$ cat src/rtl/lit_cell.sv
// lit_cell: one literal slot of a SAT clause row (polarity store, evaluation, free-count chain).
// Optional conflict-clause reporting is built only when LIT_CELL_CCLAUSE_EN is defined.
module lit_cell (
  input  logic       clk,
  input  logic       rst,
  input  logic       wr_i,
  input  logic [2:0] var_value_frombase_i,
  output logic [2:0] var_value_tobase_o,
  input  logic [1:0] freelitcnt_pre,
  output logic [1:0] freelitcnt_next,
  input  logic       imp_drv_i,
  output logic       cclause_o,
  input  logic       cclause_drv_i,
  output logic       clausesat_o
);

  logic [1:0] lit_r;
  logic [1:0] v_s;
  logic       present_s;
  logic       free_s;
  logic       true_s;
  logic       unused_s;

  assign v_s = var_value_frombase_i[2:1];

  // The implied flag is never consulted here; cclause_drv_i is idle when reporting is compiled out.
  assign unused_s = ^{var_value_frombase_i[0], cclause_drv_i};

  // Literal polarity register: loaded straight from the base value bus on a write strobe.
  always_ff @(posedge clk or negedge rst) begin
    if (!rst) begin
      lit_r <= 2'b00;
    end else if (wr_i) begin
      lit_r <= v_s;
    end else begin
      lit_r <= lit_r;
    end
  end

  // Literal evaluation against the broadcast value; encoding 11 behaves as an empty slot.
  always_comb begin
    present_s = 1'b0;
    case (lit_r)
      2'b01:   present_s = 1'b1;
      2'b10:   present_s = 1'b1;
      default: present_s = 1'b0;
    endcase
    free_s = present_s & (v_s == 2'b00);
    true_s = present_s & (v_s == lit_r);
  end

  // Free-count chain, implication and satisfaction outputs.
  always_comb begin
    freelitcnt_next    = freelitcnt_pre;
    var_value_tobase_o = 3'b000;
    if (free_s) begin
      freelitcnt_next = {freelitcnt_pre[0], 1'b1};
    end else begin
      freelitcnt_next = freelitcnt_pre;
    end
    if (imp_drv_i && free_s) begin
      var_value_tobase_o = {lit_r, 1'b1};
    end else begin
      var_value_tobase_o = 3'b000;
    end
    clausesat_o = true_s;
  end

`ifdef LIT_CELL_CCLAUSE_EN
  assign cclause_o = cclause_drv_i & present_s;
`else
  assign cclause_o = 1'b0;
`endif

endmodule

$ cat config.mk
export PLATFORM = asap7
export DESIGN_NAME = lit_cell
export DESIGN_NICKNAME = d
export VERILOG_FILES = /design/src/rtl/lit_cell.sv
export SDC_FILE = /design/constraint.sdc
export NUM_CORES = 1
export LEC_CHECK = 0
export BUFFER_PORTS_ARGS = -buffer_cell BUFx2_ASAP7_75t_R
export CAP_MARGIN = 20
export CORE_AREA = 1 1 5.1 5.3
export CORNER = BC
export DETAILED_ROUTE_END_ITERATION = 16
export DIE_AREA = 0 0 6.1 6.3
export SLEW_MARGIN = 20
export SYNTH_ARGS = -nofsm -noshare
export SYNTH_HDL_FRONTEND = slang
export SYNTH_SLANG_ARGS = --single-unit
export TNS_END_PERCENT = 5
$ cat constraint.sdc
# times in ps, capacitances in fF
create_clock -name clk -period 162 [get_ports clk]
set_input_delay 32.4 -clock clk [delete_from_list [all_inputs] [get_ports clk]]
set_output_delay 32.4 -clock clk [all_outputs]
set_load 10 [all_outputs]
# --- After elaboration in Yosys (flattened, before gate mapping) ---
# Index checks and enable logic that the tools add are counted.
totals:
  word_cells: 12
  ff_bits: 2
classes:
  n_eq_ne: 3
  bitwise_logic: 2
  reduce_logical: 3
  n_mux: 3
op_table:
  columns: ["op", "count"]
  rows:
  - ["2-to-1 mux 3 bit", 1]
  - ["bitwise AND 1 bit", 2]
  - ["equality test 2 x 1 -> 1 bit (second input constant)", 1]
  - ["equality test 2 bit", 1]
  - ["equality test 2 bit (second input constant)", 1]
  - ["zero test 2 bit", 1]
  - ["2-to-1 mux 2 bit", 1]
  - ["OR reduction 2 bit", 1]
  - ["logical AND 1 bit", 1]
  - ["2-to-1 mux 1 bit", 1]

# --- Depth between registers and ports, before layout ---
logic_depth:
  word_depth: 6
  ltp_mapped: 3
  ltp_nobuf: 3

# --- Worst setup path before layout ---
# No wires, ideal clock.
synth_timing:
  kind: "register to output"
  start: "register lit_r[1]"
  end: "output freelitcnt_next[1]"
  stages_incl_launch_ff: 4
  path_buffers: 0
  t_required_ps: 129.6
  path_slack_ps: 4.8
  t_arrival_ps: 124.8
  cell_sequence: "DFFASRHQNx1 -> XOR2x1 -> AND3x1 -> AO21x2"
synth_between:
  elab_chain_cells: 5
  elab_cells_between_ends: 6
synth_lines:
  columns: ["element", "line", "text"]
  rows:
  - ["start, declared", "17", "logic [1:0] lit_r;"]
  - ["start signal, assigned", "34", "lit_r <= v_s;"]
  - ["start signal, assigned", "36", "lit_r <= lit_r;"]
  - ["equality test 2 bit / equality test 2 x 1 -> 1 bit (equally long branches)", "43", "case (lit_r)"]
  - ["OR reduction 2 bit (no source line) (*)", null, null]
  - ["2-to-1 mux 1 bit (*)", "43", null]
  - ["bitwise AND 1 bit (*)", "48", "free_s = present_s & (v_s == 2'b00);"]
  - ["2-to-1 mux 2 bit (*)", "56", "if (free_s) begin"]
  - ["end, declared", "10", "output logic [1:0] freelitcnt_next,"]
# Mark *: on every way between the ends. The rest lies on a longest branch, timed or not.

# --- Final worst setup path ---
layout_timing:
  start: "register lit_r[0]"
  end: "output freelitcnt_next[1]"
# The elaborated chain is that of the path after synthesis.

==> results.yml <==
outcome:
  status: "complete, but fails checks"
  violations: "negative setup slack"
pwr:
  vdd_ir_drop_max_uv: 2420
  p_leak_nw: 3.09
  power_density_mw_per_mm2: 18300
  power_uw: 102
yosys:
  ys_seq_elements: 2
  synth.yosys.seq_area_share: 0.284
  syn_inst: 25
  syn-cell-area_sq_um: 2.67
  yosys_warnings: 1
  synth_cell_types: 14
  syn_area_per_cell_sq_um: 0.107
timing:
  post-route-min-period_ps: 184
  finalHoldViolations: 0
  maxSlewHeadroom: 0.890
  fin_crit_sh: 1.14
  fin_ws_ps: -22.3
  finalSetupTns_ps: -84.6
  rsz0062_at_grt: "true"
  fmax_mhz: 5430
  setup_viol: 6
  drv_slew: 0
  worst_pin_slew_ps: 35.3
  fin_worst_skew_ps: 0
route:
  drc: 0
  drt-total-wl_um: 64
  vias_per_cell: 3.70
  num_vias: 281
  wl_per_cell_um: 0.842
  drtAntennaViolNets: 0
  drtPass1Iterations: 2
  drt-initial-drc-count: 3
placement:
  hpwlAfterDp_um: 55.9
  io_buffers: 13
  place_congestion: 0.463
  pre_cts_ws_ps: -9.59
setup_path:
  critPathKind: "flip-flop to output port"
  path_cells: "XOR2x1, AND3x1, AO21x2, BUFx6f"
  worstSetupStartpointType: "flip-flop"
  crit_arrival_ps: 152
  critPathMaxStageDelay_ps: 51
  critPathMaxFanout: 4
  critPathBufInv: 1
  crit_required_ps: 130
  slowest_stage: "DFFASRHQNx1"
  crit_family: "flip-flops"
  critPathCaptureType: "output port"
final_layout:
  reg_top3: "lit_r: 2 flops"
  largest-register: "lit_r"
  area_delta_synth_final_pct: 108
  fin_util: 0.339
  nNetsFinal: 58
  drive_above_1_share: 0.522
  antenna_cells: 0
  mostFrequentLayoutCells: "BUFx2 (11), BUFx6f (6), BUFx3 (4)"
  largest_reg_flops: 2
  final_common_cell: "BUFx2"
clocking:
  cts_sinks: 2
  cts_tree: "built"
  numCtsBuffers: 3
  htreeDepth: 1
  clk_pin_slew_ps: 5
  cts-root-buf: "BUFx2"
  insertion_delay_ps: 24
  clockBufferDepth: 2
min_path:
  hold_path_class: "primary input to asynchronous set/reset pin"
die:
  die_width_um: 6.10
  die_h_um: 6.30
  dieArea_sq_um: 38.4
  pin_count: 17
  core_sq_um: 16.4
  start_util: 0.163
  rows: 15
grt:
  overflow: 0
  grt_pass1_wl_um: 114
  grt_usage: 0.0248
  grt_max_degree: 7
  first_global_vias: 309
run:
  maxCapViolCount: 0
## logic make-up (layout without fill, tap and decap cells)
group	Yosys count	in the layout	synth area share
XOR/XNOR	1	1	0.0656
other	2	3	0.0328
flip-flops	2	2	0.284
buffers and inverters	5	25	0.0929
AND/OR/NAND/NOR	11	11	0.388
AO/OA/AOI/OAI	4	4	0.137
## area by class of cell
cell class / instances / area (sq um)
fillers: 104 / 10.8
repair buffers: 18 / 1.81
multi-input cells: 16 / 1.57
well taps: 30 / 0.875
flip-flops and latches: 2 / 0.758
clock buffers: 3 / 0.219
inverters: 4 / 0.190
tie cells: 3 / 0.131
## cell usage after synthesis
master | number | area [sq um]
TIEHIx1 | 1 | 0.0437
AND4x2 | 1 | 0.117
AO21x2 | 1 | 0.102
BUFx2 | 1 | 0.0729
AO21x1 | 3 | 0.262
NAND2x1 | 2 | 0.175
NOR2x1 | 3 | 0.262
OR4x1 | 2 | 0.204
DFFASRHQNx1 | 2 | 0.758
AND4x1 | 1 | 0.102
TIELOx1 | 1 | 0.0437
INVx1 | 4 | 0.175
AND3x1 | 2 | 0.175
XOR2x1 | 1 | 0.175
## report_power, final
group | total (mW) | internal [mW] | switching [mW]
logic | 0.0487 | 0.0219 | 0.0267
clock network | 0.0343 | 0.0242 | 0.0101
registers | 0.0189 | 0.0167 | 0.00214
total | 0.102 | 0.0628 | 0.0390
## per-stage QoR
stage	instance area, sq um	std cells	hold WS (ps)
after floorplan	2.71	26	15.5
after global placement	4.72	71	25.8
after detailed placement	4.72	71	25.8
after CTS	5.45	75	0.238
after global routing	5.55	76	11.5
final	5.55	76	11.9
## worst register-to-register path: stages (launching register included)
cell	delay (ps)
DFFASRHQNx1	51
BUFx3	21
BUFx3	13
NOR2x1	7
AO21x1	12
## routing by layer
metal	GRT usage	vias to the layer above	wire length (um)
M1	-	119	-
M2	0.0430	140	24
M3	0.0366	15	25
M4	0.0138	7	6
M5	0.0326	0	7
M6	0	0	0
M7	0	-	0
## repair_timing
item,4_1_cts,5_1_grt
hold buffers,0,1
endpoints found under the hold margin,0,2
endpoints found under the setup margin,6,6
setup buffers,1,0
pin swaps,2,3
resized for setup,18,1
## final timing paths
| check | from | to | slack [ps] | cells after the start |
|---|---|---|---|---|
| max in group asynchronous | rst | lit_r[0]$_DFFE_PN0P_ | 139 | 2 |
| worst min-delay path | rst | lit_r[1]$_DFFE_PN0P_ | 12 | 2 |
| worst max-delay path | lit_r[0]$_DFFE_PN0P_ | freelitcnt_next[1] | -22 | 4 |
| min in group clk | wr_i | lit_r[1]$_DFFE_PN0P_ | 25 | 2 |
| worst min register to register | lit_r[1]$_DFFE_PN0P_ | lit_r[1]$_DFFE_PN0P_ | 81 | 4 |
| worst max register to register | lit_r[0]$_DFFE_PN0P_ | lit_r[0]$_DFFE_PN0P_ | 46 | 4 |
Note: power is estimated with default switching activity, not from simulation.
